## src/rtl/uart_tx_arbiter_pkg.sv

```systemverilog
// Shared definitions for the uart_tx round-robin arbiter: FSM encoding,
// default data width and timeout counter width.
package uart_tx_arbiter_pkg;

   typedef enum logic [1:0] {
      S_IDLE      = 2'd0,
      S_ISSUE     = 2'd1,
      S_WAIT_BUSY = 2'd2,
      S_WAIT_DONE = 2'd3
   } arb_state_e;

   localparam int DEF_DWIDTH = 8;
   localparam int TMO_CW     = 8;

endpackage

```

## src/rtl/uart_tx_arbiter_if.sv

```systemverilog
// Requester-side bundle: NREQ byte producers presenting valid/data/parity
// and receiving a one-hot accept pulse.
interface uart_tx_arbiter_if
   import uart_tx_arbiter_pkg::*;
#(
   parameter int NREQ   = 4,
   parameter int DWIDTH = DEF_DWIDTH
);

   logic [NREQ-1:0]        req_valid;
   logic [NREQ*DWIDTH-1:0] req_data;
   logic [NREQ-1:0]        req_parity_en;
   logic [NREQ-1:0]        req_parity_type;
   logic [NREQ-1:0]        req_ready;

   modport master (
      output req_valid, req_data, req_parity_en, req_parity_type,
      input  req_ready
   );

   modport slave (
      input  req_valid, req_data, req_parity_en, req_parity_type,
      output req_ready
   );

endinterface

```

## src/rtl/uart_tx_arbiter_rr_pick.sv

```systemverilog
// Combinational round-robin selector: first valid requester at or above ptr,
// wrapping modulo NREQ.
module rr_pick #(
   parameter int NREQ    = 4,
   parameter int IDWIDTH = 2
) (
   input  logic [NREQ-1:0]    req_valid,
   input  logic [IDWIDTH-1:0] ptr,
   output logic [IDWIDTH-1:0] sel,
   output logic               any
);

   logic [2*NREQ-1:0] doubled;
   logic [NREQ-1:0]   rotated;
   int                pos;

   // Rotate so bit 0 is the pointer position, then take the lowest set bit.
   always_comb begin
      doubled = {req_valid, req_valid};
      rotated = NREQ'(doubled >> ptr);
      any     = |req_valid;
      pos     = 0;
      for (int k = NREQ - 1; k >= 0; k--) begin
         if (rotated[k]) pos = int'(ptr) + k;
      end
      if (pos >= NREQ) pos = pos - NREQ;
      sel = IDWIDTH'(pos);
   end

endmodule

```

## src/rtl/uart_tx_arbiter.sv

```systemverilog
// Shares one uart_tx between NREQ producers: round-robin accept, one-cycle
// issue pulse, then tracks tx_busy for completion or timeout.
module uart_tx_arbiter
   import uart_tx_arbiter_pkg::*;
#(
   parameter int NREQ    = 4,
   parameter int DWIDTH  = DEF_DWIDTH,
   parameter int IDWIDTH = 2,
   parameter int TMO_CYC = 16
) (
   input  logic                clk,
   input  logic                rst,
   uart_tx_arbiter_if.slave    req_bus,
   output logic [DWIDTH-1:0]   tx_p_data,
   output logic                tx_data_valid,
   output logic                tx_parity_en,
   output logic                tx_parity_type,
   input  logic                tx_busy,
   output logic [IDWIDTH-1:0]  grant_id,
   output logic                done,
   output logic                err_tmo
);

   localparam logic [TMO_CW-1:0] TMO_LAST = TMO_CW'(TMO_CYC - 1);

   arb_state_e         state, state_nxt;
   logic [IDWIDTH-1:0] rr_ptr;
   logic [IDWIDTH-1:0] sel;
   logic               any_valid;
   logic               accept;
   logic [NREQ-1:0]    ready_c;
   logic [TMO_CW-1:0]  tmo_cnt;

   rr_pick #(.NREQ(NREQ), .IDWIDTH(IDWIDTH)) u_pick (
      .req_valid (req_bus.req_valid),
      .ptr       (rr_ptr),
      .sel       (sel),
      .any       (any_valid)
   );

   assign req_bus.req_ready = ready_c;

   // Pulses are decoded from the current state so accept, issue, done and
   // timeout land in the cycle the condition is seen; reset masks them.
   always_comb begin
      state_nxt     = state;
      accept        = 1'b0;
      ready_c       = '0;
      tx_data_valid = 1'b0;
      done          = 1'b0;
      err_tmo       = 1'b0;
      case (state)
         S_IDLE: begin
            if (!tx_busy && any_valid) begin
               accept    = 1'b1;
               ready_c   = NREQ'(1) << sel;
               state_nxt = S_ISSUE;
            end
         end
         S_ISSUE: begin
            tx_data_valid = 1'b1;
            state_nxt     = S_WAIT_BUSY;
         end
         S_WAIT_BUSY: begin
            if (tx_busy) begin
               state_nxt = S_WAIT_DONE;
            end else if (tmo_cnt == TMO_LAST) begin
               err_tmo   = 1'b1;
               state_nxt = S_IDLE;
            end
         end
         S_WAIT_DONE: begin
            if (!tx_busy) begin
               done      = 1'b1;
               state_nxt = S_IDLE;
            end
         end
         default: state_nxt = S_IDLE;
      endcase
      if (rst) begin
         accept        = 1'b0;
         ready_c       = '0;
         tx_data_valid = 1'b0;
         done          = 1'b0;
         err_tmo       = 1'b0;
      end
   end

   // Frame registers only move on accept, so the transmitter and grant_id
   // see stable values for the whole frame including the done cycle.
   always_ff @(posedge clk) begin
      if (rst) begin
         state          <= S_IDLE;
         rr_ptr         <= '0;
         tmo_cnt        <= '0;
         tx_p_data      <= '0;
         tx_parity_en   <= 1'b0;
         tx_parity_type <= 1'b0;
         grant_id       <= '0;
      end else begin
         state <= state_nxt;
         if (accept) begin
            tx_p_data      <= DWIDTH'(req_bus.req_data >> (int'(sel) * DWIDTH));
            tx_parity_en   <= |(req_bus.req_parity_en & ready_c);
            tx_parity_type <= |(req_bus.req_parity_type & ready_c);
            grant_id       <= sel;
            rr_ptr         <= (sel == IDWIDTH'(NREQ - 1)) ? '0 : sel + 1'b1;
         end
         if (state == S_ISSUE) begin
            tmo_cnt <= '0;
         end else if (state == S_WAIT_BUSY && !tx_busy) begin
            tmo_cnt <= tmo_cnt + 1'b1;
         end
      end
   end

endmodule

```

## src/flat_wrapper.sv

```systemverilog
// flat-port wrapper written by rule: the top's interface ports become plain ports
module uart_tx_arbiter_flat import uart_tx_arbiter_pkg::*;
#(
   parameter int NREQ    = 4,
   parameter int DWIDTH  = DEF_DWIDTH,
   parameter int IDWIDTH = 2,
   parameter int TMO_CYC = 16
)
  (clk, rst, tx_p_data, tx_data_valid, tx_parity_en, tx_parity_type, tx_busy, grant_id, done, err_tmo, req_bus_req_valid, req_bus_req_data, req_bus_req_parity_en, req_bus_req_parity_type, req_bus_req_ready);
  uart_tx_arbiter_if #(.NREQ(NREQ), .DWIDTH(DWIDTH)) req_bus_i ();
  input  logic clk;
  input  logic rst;
  output logic [DWIDTH-1:0] tx_p_data;
  output logic tx_data_valid;
  output logic tx_parity_en;
  output logic tx_parity_type;
  input  logic tx_busy;
  output logic [IDWIDTH-1:0] grant_id;
  output logic done;
  output logic err_tmo;
  input wire logic [$bits(req_bus_i.req_valid)-1:0] req_bus_req_valid;
  input wire logic [$bits(req_bus_i.req_data)-1:0] req_bus_req_data;
  input wire logic [$bits(req_bus_i.req_parity_en)-1:0] req_bus_req_parity_en;
  input wire logic [$bits(req_bus_i.req_parity_type)-1:0] req_bus_req_parity_type;
  output wire logic [$bits(req_bus_i.req_ready)-1:0] req_bus_req_ready;
  assign req_bus_i.req_valid = req_bus_req_valid;
  assign req_bus_i.req_data = req_bus_req_data;
  assign req_bus_i.req_parity_en = req_bus_req_parity_en;
  assign req_bus_i.req_parity_type = req_bus_req_parity_type;
  assign req_bus_req_ready = req_bus_i.req_ready;
  uart_tx_arbiter #(.NREQ(NREQ), .DWIDTH(DWIDTH), .IDWIDTH(IDWIDTH), .TMO_CYC(TMO_CYC)) u_core (.clk(clk), .rst(rst), .req_bus(req_bus_i), .tx_p_data(tx_p_data), .tx_data_valid(tx_data_valid), .tx_parity_en(tx_parity_en), .tx_parity_type(tx_parity_type), .tx_busy(tx_busy), .grant_id(grant_id), .done(done), .err_tmo(err_tmo));
endmodule
```

## config.mk

```make
export PLATFORM = ihp-sg13g2
export DESIGN_NAME = uart_tx_arbiter_flat
export DESIGN_NICKNAME = d
export VERILOG_FILES = /design/src/rtl/uart_tx_arbiter_pkg.sv /design/src/rtl/uart_tx_arbiter_if.sv /design/src/rtl/uart_tx_arbiter_rr_pick.sv /design/src/rtl/uart_tx_arbiter.sv /design/src/flat_wrapper.sv
export SDC_FILE = /design/constraint.sdc
export NUM_CORES = 1
export LEC_CHECK = 0
export ABC_CLOCK_PERIOD_IN_PS = 2200
export BUFFER_PORTS_ARGS = -buffer_cell sg13g2_buf_2
export CORE_UTILIZATION = 54
export CTS_BUF_LIST = sg13g2_buf_8
export CTS_CLUSTER_SIZE = 4
export DETAILED_ROUTE_END_ITERATION = 8
export GPL_TIMING_DRIVEN = 0
export MAX_ROUTING_LAYER = Metal4
export PLACE_DENSITY_LB_ADDON = 0.05
export SLEW_MARGIN = 20
export SYNTH_ARGS = -nofsm -noshare
export SYNTH_HDL_FRONTEND = slang
export SYNTH_HIERARCHICAL = 1
export SYNTH_SLANG_ARGS = --single-unit
export TNS_END_PERCENT = 50
```

## constraint.sdc

```tcl
create_clock -name clk -period 2.2 [get_ports clk]
set_input_delay 0.11 -clock clk [delete_from_list [all_inputs] [get_ports clk]]
set_output_delay 0.11 -clock clk [all_outputs]
set_load 0.02 [all_outputs]
```

==> results of run 1 <==
==> kinds of logic (layout without fill, tap and decap cells) <==
group	after synthesis	in the layout	synth area share (%)
compound gates	20	20	8.345
xor+xnor	9	9	5.104
mux	10	10	14.89
buf+inv	27	104	7.656
other cells	1	24	0.2835
simple gates	50	50	17.79
flops	24	24	45.93
==> state kept, by name, indices dropped and copies added (netlist names) <==
signal,cells
u_core/tmo_cnt,8
u_core/tx_p_data,8
u_core/grant_id,2
u_core/rr_ptr,2
u_core/state,2
u_core/tx_parity_en,1
u_core/tx_parity_type,1
==> how the worst max path moves through the flow <==
stage                                 from  depth (start not counted)  slack (ns)              endpoint
after floorplan           u_core/rr_ptr[0]                          8        0.99   u_core/tx_p_data[0]
after global placement    u_core/rr_ptr[0]                          8        0.86   u_core/tx_p_data[0]
after detailed placement  u_core/rr_ptr[0]                          9        0.67   u_core/tx_p_data[4]
after CTS                 u_core/rr_ptr[0]                          9        0.59  req_bus_req_ready[0]
after global routing      u_core/rr_ptr[0]                          9        0.46  req_bus_req_ready[0]
final                     u_core/rr_ptr[0]                          9        0.58  req_bus_req_ready[0]
==> through the flow <==
stage / utilization [%] / area, um2
2_1_floorplan: - / 2727
3_3_place_gp: 75.72 / 3317
3_5_place_dp: 76.88 / 3368
4_1_cts: 79.58 / 3485
5_1_grt: 79.58 / 3485
6_report: 79.58 / 3485
==> worst register-to-register path: cells and delay by family (launching register included) <==
family                 cells  stage delay [ns]
buffers and inverters      4             0.54
multiplexers               1             0.30
AO/OA/AOI/OAI              3             0.25
flip-flops                 1             0.22
AND/OR/NAND/NOR            1             0.13
==> cells in the mapped netlist <==
master    instances
xnor2_1           9
nand2b_2          1
tiehi             1
nor2b_2           1
and2_1            2
nand3_1           2
a21o_1            1
nor4_1            6
a21oi_1           5
nand2b_1          4
buf_8             1
a22oi_1          13
mux4_1           10
buf_2             2
and3_1            3
a221oi_1          1
nor2b_1           4
buf_1             3
inv_1            19
or3_1             1
nor3_1            5
or2_1             1
nand2_1           5
nor2_1           14
nand4_1           1
dfrbpq_1         24
buf_4             2
==> power groups by stage <==
| stage | registers, mW | clock network, mW | logic [mW] |
|---|---|---|---|
| floorplan | 0.656 | 0 | 0.120 |
| global placement | 0.646 | 0 | 0.193 |
| detailed placement | 0.647 | 0 | 0.205 |
| CTS | 0.642 | 0.274 | 0.206 |
| global route | 0.644 | 0.294 | 0.223 |
| finish | 0.642 | 0.270 | 0.207 |
==> final cells by class <==
type | count | area [um2]
plain buffers | 8 | 92.53
clock buffers | 5 | 117.9
fillers | 170 | 894.5
inverters | 19 | 103.4
multi-input cells | 89 | 1181
flip-flops and latches | 24 | 1176
tie cells | 24 | 174.2
repair buffers | 72 | 640.5
==> per-layer routing <==
layer | GRT usage [%] | vias to the layer above | share of wire, %
Metal1 | - | 700 | -
Metal2 | 21.14 | 605 | 59
Metal3 | 10.77 | 15 | 40
Metal4 | 0 | 0 | 0.83
Metal5 | - | - | 0
==> flow_summary.json, run 1 <==
{
  "fin_crit_ns": 1.615,
  "dieWidth_um": 103.9,
  "fin_crit_sh_pct": 73.43,
  "path_clk_slew_ns": 0.03,
  "cp.required_ns": 2.09,
  "maxCapViolations": 0,
  "synth_warnings": 5,
  "rsz0062_at_grt": "no",
  "relSlewSlack_pct": 90.04,
  "num_vias": 1320,
  "hold_depth": 2,
  "finalWorstSetupSlack_ns": 0.5846,
  "crit_buf_inv": 4,
  "worst_pin_slew_ns": 0.2497,
  "drv_fanout": 0,
  "ir_drop_mv": 3.007,
  "crit_path_max_fanout": 8,
  "yosysSeqAreaShare_pct": 45.93,
  "area_growth_syn_to_layout_pct": 36.14,
  "first_pass_iters": 4,
  "clkPwrFrac_pct": 24.1,
  "tap_cells": 0,
  "crit-reg2reg-capture": "u_core/tx_p_data[4]",
  "synth-seq-cells": 24,
  "rows": 17,
  "power_density_nw_per_um2": 321.1,
  "gp_congestion": 0.7036,
  "worst-r2r-setup-slack_ns": 0.64,
  "drtIter0Drc": 115,
  "dp.final_hpwl_mm": 4.764,
  "via_per_inst": 5.477,
  "ctsResizeCount": 0,
  "clk_path_buf_depth": 2,
  "clock_skew_ns": 0.001040,
  "min_from": "rst",
  "cts_setup_buffers": 0,
  "yosysTopAreaCell": "dfrbpq_1",
  "start_kind": "register",
  "drive_gt1_share_pct": 31.95,
  "ant_nets": 0,
  "cts.sinks": 24,
  "synth_top_area_share_pct": 45.93,
  "antenna_cells": 0,
  "cp_top_family": "buffers and inverters",
  "cp-end-kind": "output pin",
  "antenna_found_initial": 0,
  "tns_ns": 0,
  "overflow": 0,
  "cp.arrival_ns": 1.51,
  "drv_slew": 0,
  "cts_made_buffers": 5,
  "final_cell_mix": "buf_2, dfrbpq_1, tiehi",
  "r2r_cells": 9,
  "route.metal4.wl_um": 47,
  "fp.coreArea_um2": 4380,
  "placed_cells": 236,
  "fin_cells": 241,
  "synth_area_leaders": "dfrbpq_1, mux4_1, a22oi_1, xnor2_1, inv_1",
  "whs_endpoint": "u_core/rr_ptr[1]",
  "worstReg2RegStart": "u_core/rr_ptr[0]",
  "path_cells": "nor2b_2 > a21oi_1 > a221oi_1 > buf_2 > buf_1 > buf_1 > nor2b_1 > nor2b_1 > buf_2",
  "start_util_pct": 58.45,
  "dieArea_um2": 10790,
  "cp_slowest_stage_delay_ns": 0.22,
  "track_usage_pct": 10.65,
  "grt_pass1_wl_mm": 8.956,
  "fmax_ghz": 0.6190,
  "seq_power_share_pct": 57.4,
  "clkLatencyLatePin_ns": 0.14,
  "finalPower_mw": 1.119,
  "ctsHoldBuffers": 0,
  "syn_area_per_cell_um2": 18.16,
  "yosysUniqueCellTypes": 27,
  "die_h_um": 103.9,
  "place.port_buffers": 65,
  "io_pins": 66,
  "tritoncts": "built",
  "hold_slack_ns": 0.1326,
  "cts_htree_levels": 2,
  "wl_metal2_mm": 3.387,
  "hold_viol": 0,
  "drc": 0,
  "hold_path.class": "primary input to register",
  "swShare_pct": 18.87,
  "finalWirelength_mm": 5.695,
  "grt_pass1_vias": 1393,
  "intPower_mw": 0.9079,
  "slowest_stage": "dfrbpq_1",
  "cellLeakagePower_nw": 81.42,
  "synth.cell_area_um2": 2560,
  "setup_viol": 0,
  "status": "complete, no violations",
  "wl_per_cell_um": 23.63,
  "dp_slack_ns": 0.6707,
  "wl_metal3_mm": 2.260,
  "num-nets-final": 290,
  "power.switching_mw": 0.2112,
  "combPwrFrac_pct": 18.5,
  "synthCells": 141,
  "grt_start_max_net_pins": 9,
  "layout_commonest_cell": "buf_2",
  "path_class": "register to output pin",
  "cts-root-buf": "buf_8"
}
Note: power is estimated with default switching activity, not from simulation.
==> run 2: changes to the inputs <==
Settings changed: ABC_AREA from default to 1, ABC_CLOCK_PERIOD_IN_PS 2200 to 1500, CORE_UTILIZATION 54 to 51.
Clock period 2.2 ns to 1.5 ns, I/O delays scaled along.
==> flow_summary.json, run 2 <==
{
  "final_cell_mix": "buf_2, nand2_1, tiehi",
  "nFillCells": 209,
  "grt_start_max_net_pins": 9,
  "num-nets-final": 360,
  "grt_pass1_wl_mm": 10.26,
  "worst_pin_slew_ns": 0.1698,
  "hold_slack_ns": 0.08378,
  "hold_viol": 0,
  "synth_area_leaders": "dfrbpq_1, nand2_1, a22oi_1, nor2_1, a21oi_1",
  "via_per_inst": 5.598,
  "cts_htree_levels": 2,
  "power_density_nw_per_um2": 698.8,
  "dieWidth_um": 108.2,
  "clkLatencyLatePin_ns": 0.14,
  "maxCapViolations": 0,
  "synth_top_area_share_pct": 43.07,
  "ant_nets": 0,
  "multi_input_area_um2": 1450,
  "crit_path_max_fanout": 8,
  "ir_drop_mv": 4.533,
  "finalWirelength_mm": 7.045,
  "tns_ns": 0,
  "tap_cells": 0,
  "synth_top_flop_cell": "dfrbpq_1",
  "path_clk_slew_ns": 0.03,
  "die_h_um": 108.2,
  "antenna_cells": 0,
  "drtIter0Drc": 135,
  "rsz0062_at_grt": "yes",
  "start_util_pct": 55.37,
  "gp_congestion": 0.6084,
  "overflow": 0,
  "drv_fanout": 0,
  "layout_commonest_cell": "buf_2",
  "synth.cell_area_um2": 2731,
  "utilization_pct": 79.73,
  "track_usage_pct": 10.71,
  "ff_latch_area_um2": 1179,
  "yosys.cell_count.top_type": "nand2_1",
  "area_growth_syn_to_layout_pct": 43.99,
  "dp.final_hpwl_mm": 5.221,
  "rows": 18,
  "drv_slew": 0,
  "fin_crit_ns": 1.489,
  "cp.arrival_ns": 1.51,
  "setup_viol": 0,
  "top_regs": "u_core/tmo_cnt x8, u_core/tx_p_data x8",
  "yosysSeqAreaShare_pct": 43.07,
  "io_pins": 66,
  "hold_path.class": "primary input to register",
  "worst-r2r-setup-slack_ns": 0.01,
  "syn_area_per_cell_um2": 13.59,
  "path_class": "register to register",
  "cp-end-kind": "register",
  "fin_crit_sh_pct": 99.25,
  "dieArea_um2": 11700,
  "synth_warnings": 5,
  "fp.coreArea_um2": 4932,
  "relSlewSlack_pct": 93.23,
  "synthCells": 201,
  "tritoncts": "built",
  "ctsHoldBuffers": 0,
  "fmax_ghz": 0.6717,
  "cts_made_buffers": 5,
  "yosysTopAreaCell": "dfrbpq_1",
  "num_vias": 1741,
  "cts.sinks": 24,
  "drc": 0,
  "antenna_found_initial": 0,
  "synth-seq-cells": 24,
  "synth_common_cells": "nand2_1, dfrbpq_1, nor2_1",
  "clock_skew_ns": 0.003509,
  "cts-root-buf": "buf_8",
  "clk_path_buf_depth": 2,
  "yosysUniqueCellTypes": 26,
  "cellLeakagePower_nw": 93.87,
  "drive_gt1_share_pct": 37.62,
  "start_kind": "register",
  "place.port_buffers": 64,
  "cp.required_ns": 1.53,
  "grt_pass1_vias": 1634,
  "wl_per_cell_um": 22.65,
  "first_pass_iters": 4,
  "status": "complete, no violations"
}
==> run 2: cell types whose count changed after synthesis, moves of 5 or more <==
cell     delta
nor2_1      +9
nor3_1      +6
xnor2_1     -8
nor4_1      -5
a21oi_1    +10
a22oi_1     +6
mux4_1     -10
nand2_1    +32
nand2_2    +11
o21ai_1     +5
nand3_1     +8
a21o_1      +7
==> run 2: per-stage QoR <==
step	worst slack, ns	instances	power (mW)	instance area, um2
3_3_place_gp	-0.1805	288	1.904	3482
3_5_place_dp	-0.1980	295	1.950	3533
6_report	0.01132	311	2.748	3932
4_1_cts	-0.01797	307	2.538	3805
5_1_grt	-0.1078	311	2.872	3932
2_1_floorplan	0.02186	224	1.662	2901
==> run 2: layout make-up <==
cell class	count	area share, %
buffer	3	0.5999
sequential	24	30.00
clock buffer	5	3.000
inverter	20	3.369
tie	24	4.430
timing repair buffer	82	21.74
multi-input combinational	153	36.87
==> run 2: path summary, 6_finish.rpt <==
path                 startpoint             endpoint  cells past startpoint
max            u_core/rr_ptr[0]  u_core/tx_p_data[0]                     15
min reg2reg  u_core/grant_id[0]   u_core/grant_id[0]                      2
min                         rst     u_core/rr_ptr[1]                      2
max reg2reg    u_core/rr_ptr[0]  u_core/tx_p_data[0]                     15
==> run 2: critical path: stages (launching register included) <==
cell,delay (ns)
dfrbpq_2,0.19
buf_8,0.09
nand2_1,0.09
nand3_1,0.07
nand2_1,0.09
nand2_1,0.05
nand2_1,0.05
nand2_1,0.04
nand2_2,0.11
inv_2,0.06
nor2_2,0.06
buf_8,0.10
buf_8,0.07
a22oi_1,0.08
a21oi_1,0.09
a21o_1,0.12
==> run 2: timing repair <==
item / 4_1_cts / 5_1_grt
setup buffers: 7 / 5
hold endpoints to repair: 0 / 0
endpoints found under the setup margin: 15 / 15
pin swaps: 0 / 4
gates resized for setup: 15 / 20
==> run 2: cells by family after synthesis <==
group,share of synthesized area [%]
flip-flops,43.07
other,0.2659
XOR/XNOR,0.5317
AND/OR/NAND/NOR,32.83
AO/OA/AOI/OAI,17.92
buffers and inverters,5.383
==> run 2: per-layer routing <==
layer | global-route usage [%] | share of wire (%) | wire, um | vias up
Metal4 | 0.2415 | 7.6 | 533 | 0
Metal1 | - | - | - | 895
Metal5 | - | 0 | 0 | -
Metal2 | 22.79 | 60 | 4198 | 761
Metal3 | 9.521 | 33 | 2313 | 85
==> run 2: where the power goes <==
group,switching (mW),internal (mW)
sequential,0.0596,1.05
clock,0.154,0.246
combinational,0.652,0.584
==> run 3: changes to the inputs <==
Settings changed: CORE_UTILIZATION 51 to 50, CTS_BUF_LIST sg13g2_buf_8 to default, GPL_ROUTABILITY_DRIVEN from default to 1, GPL_TIMING_DRIVEN 0 to default.
==> flow_summary.json, run 3 (synthesis results as in run 2) <==
{
  "num_vias": 1673,
  "worst-r2r-setup-slack_ns": 0.11,
  "hold_depth": 2,
  "r2r_cells": 12,
  "final_cell_mix": "buf_2, nand2_1, tiehi",
  "finalWirelength_mm": 6.429,
  "cts_htree_levels": 2,
  "drtIter0Drc": 112,
  "cts.sinks": 24,
  "crit_buf_inv": 3,
  "ctsHoldBuffers": 0,
  "first_pass_iters": 4,
  "crit_path_max_fanout": 7,
  "placed_cells": 295,
  "cts-root-buf": "buf_4",
  "die_h_um": 108.9,
  "slowest_stage": "dfrbpq_2",
  "hold_path.class": "primary input to register",
  "cp.required_ns": 1.42,
  "clkPwrFrac_pct": 10.9,
  "via_per_inst": 5.450,
  "drive_gt1_share_pct": 37.46,
  "antenna_found_initial": 0,
  "combPwrFrac_pct": 42.4,
  "power_density_nw_per_um2": 628.4,
  "swShare_pct": 32.80,
  "path_class": "register to output pin",
  "dieArea_um2": 11860,
  "cp-end-kind": "output pin",
  "ant_nets": 0,
  "seq_power_share_pct": 46.6,
  "fin_cells": 307,
  "clk_path_buf_depth": 2,
  "rows": 19,
  "dieWidth_um": 108.9,
  "worst_pin_slew_ns": 0.1648,
  "crit-reg2reg-capture": "u_core/tx_parity_type",
  "io_pins": 66,
  "tap_cells": 0,
  "gp_congestion": 0.6187,
  "start_util_pct": 51.77,
  "cp_top_family": "buffers and inverters",
  "wl_per_cell_um": 20.94,
  "track_usage_pct": 10.42,
  "placed_area_um2": 3551,
  "tns_ns": 0,
  "cp.arrival_ns": 1.32,
  "clock_skew_ns": 0.003797,
  "cts_made_buffers": 5,
  "overflow": 0,
  "maxCapViolations": 0,
  "grt_start_max_net_pins": 9,
  "status": "complete, no violations",
  "fin_crit_sh_pct": 92.76,
  "antenna_cells": 0,
  "utilization_pct": 71.72,
  "dp.final_hpwl_mm": 5.389,
  "cp_num_cells": 9,
  "ir_drop_mv": 6.441,
  "num-nets-final": 356,
  "fmax_ghz": 0.7187,
  "place.port_buffers": 65,
  "tritoncts": "built",
  "relSlewSlack_pct": 93.43,
  "cellLeakagePower_nw": 109.6,
  "worstReg2RegStart": "u_core/rr_ptr[0]",
  "fp.coreArea_um2": 5274,
  "power.switching_mw": 0.7797,
  "layout_commonest_cell": "buf_2",
  "path_clk_slew_ns": 0.05,
  "drv_fanout": 0,
  "rsz0062_at_grt": "yes",
  "intPower_mw": 1.597,
  "crit_end": "req_bus_req_ready[0]",
  "cp_slowest_stage_delay_ns": 0.24,
  "grt_pass1_wl_mm": 10.04,
  "crit_start": "u_core/rr_ptr[0]",
  "fin_crit_ns": 1.391,
  "path_cells": "buf_1 > xnor2_1 > nand2_2 > o21ai_1 > a21oi_2 > buf_2 > nor2_2 > nor2b_2 > buf_8",
  "finalPower_mw": 2.377,
  "drc": 0,
  "grt_pass1_vias": 1612,
  "area_growth_syn_to_layout_pct": 38.54,
  "hold_viol": 0,
  "start_kind": "register",
  "top_regs": "u_core/tmo_cnt x8, u_core/tx_p_data x8",
  "clkLatencyLatePin_ns": 0.19,
  "drv_slew": 0,
  "stdcell_area_um2": 3783,
  "setup_viol": 0
}
[run 3: how the worst min path moves through the flow]
stage | endpoint | start | slack (ns)
2_1_floorplan | u_core/tx_parity_en | req_bus_req_parity_en[3] | 0.21
3_3_place_gp | u_core/rr_ptr[1] | rst | 0.23
3_5_place_dp | u_core/rr_ptr[1] | rst | 0.23
4_1_cts | u_core/rr_ptr[1] | rst | 0.02
5_1_grt | u_core/rr_ptr[1] | rst | 0.01
6_report | u_core/rr_ptr[1] | rst | 0.02
[run 3: stage by stage]
stage	worst slack, ns	hold WS (ns)
6_report	0.1086	0.02447
3_5_place_dp	0.01422	0.2280
4_1_cts	0.001759	0.02107
3_3_place_gp	0.03979	0.2271
2_1_floorplan	0.02186	0.2069
5_1_grt	-0.01128	0.01384
[run 3: final cells by class]
cell class                 count  area, um2
clock buffer                   5      72.58
fill                         294       1491
inverter                      20      134.3
multi-input combinational    153       1461
sequential                    24       1179
tie                           24      174.2
timing repair buffer          81      762.0
[run 3: routing by layer]
metal	track usage, %	vias to the layer above	wire (um)
Metal2	21.91	736	3875
Metal5	-	-	0
Metal3	9.626	47	2340
Metal4	0	0	214
Metal1	-	890	-
[run 3: repair_timing]
action                     CTS  global route
setup endpoints to repair    4            14
gates cloned                 0             0
gates resized for setup      3            23
pin swaps                    0             5
setup buffers                0             7
[run 3: power by group through the flow]
stage               Clock [mW]  Combinational, mW  Sequential (mW)
CTS                      0.267              0.885             1.11
detailed placement           0              0.877             1.12
global placement             0              0.869             1.12
global route             0.291               1.10             1.12
floorplan                    0              0.495             1.17
finish                   0.260               1.01             1.11
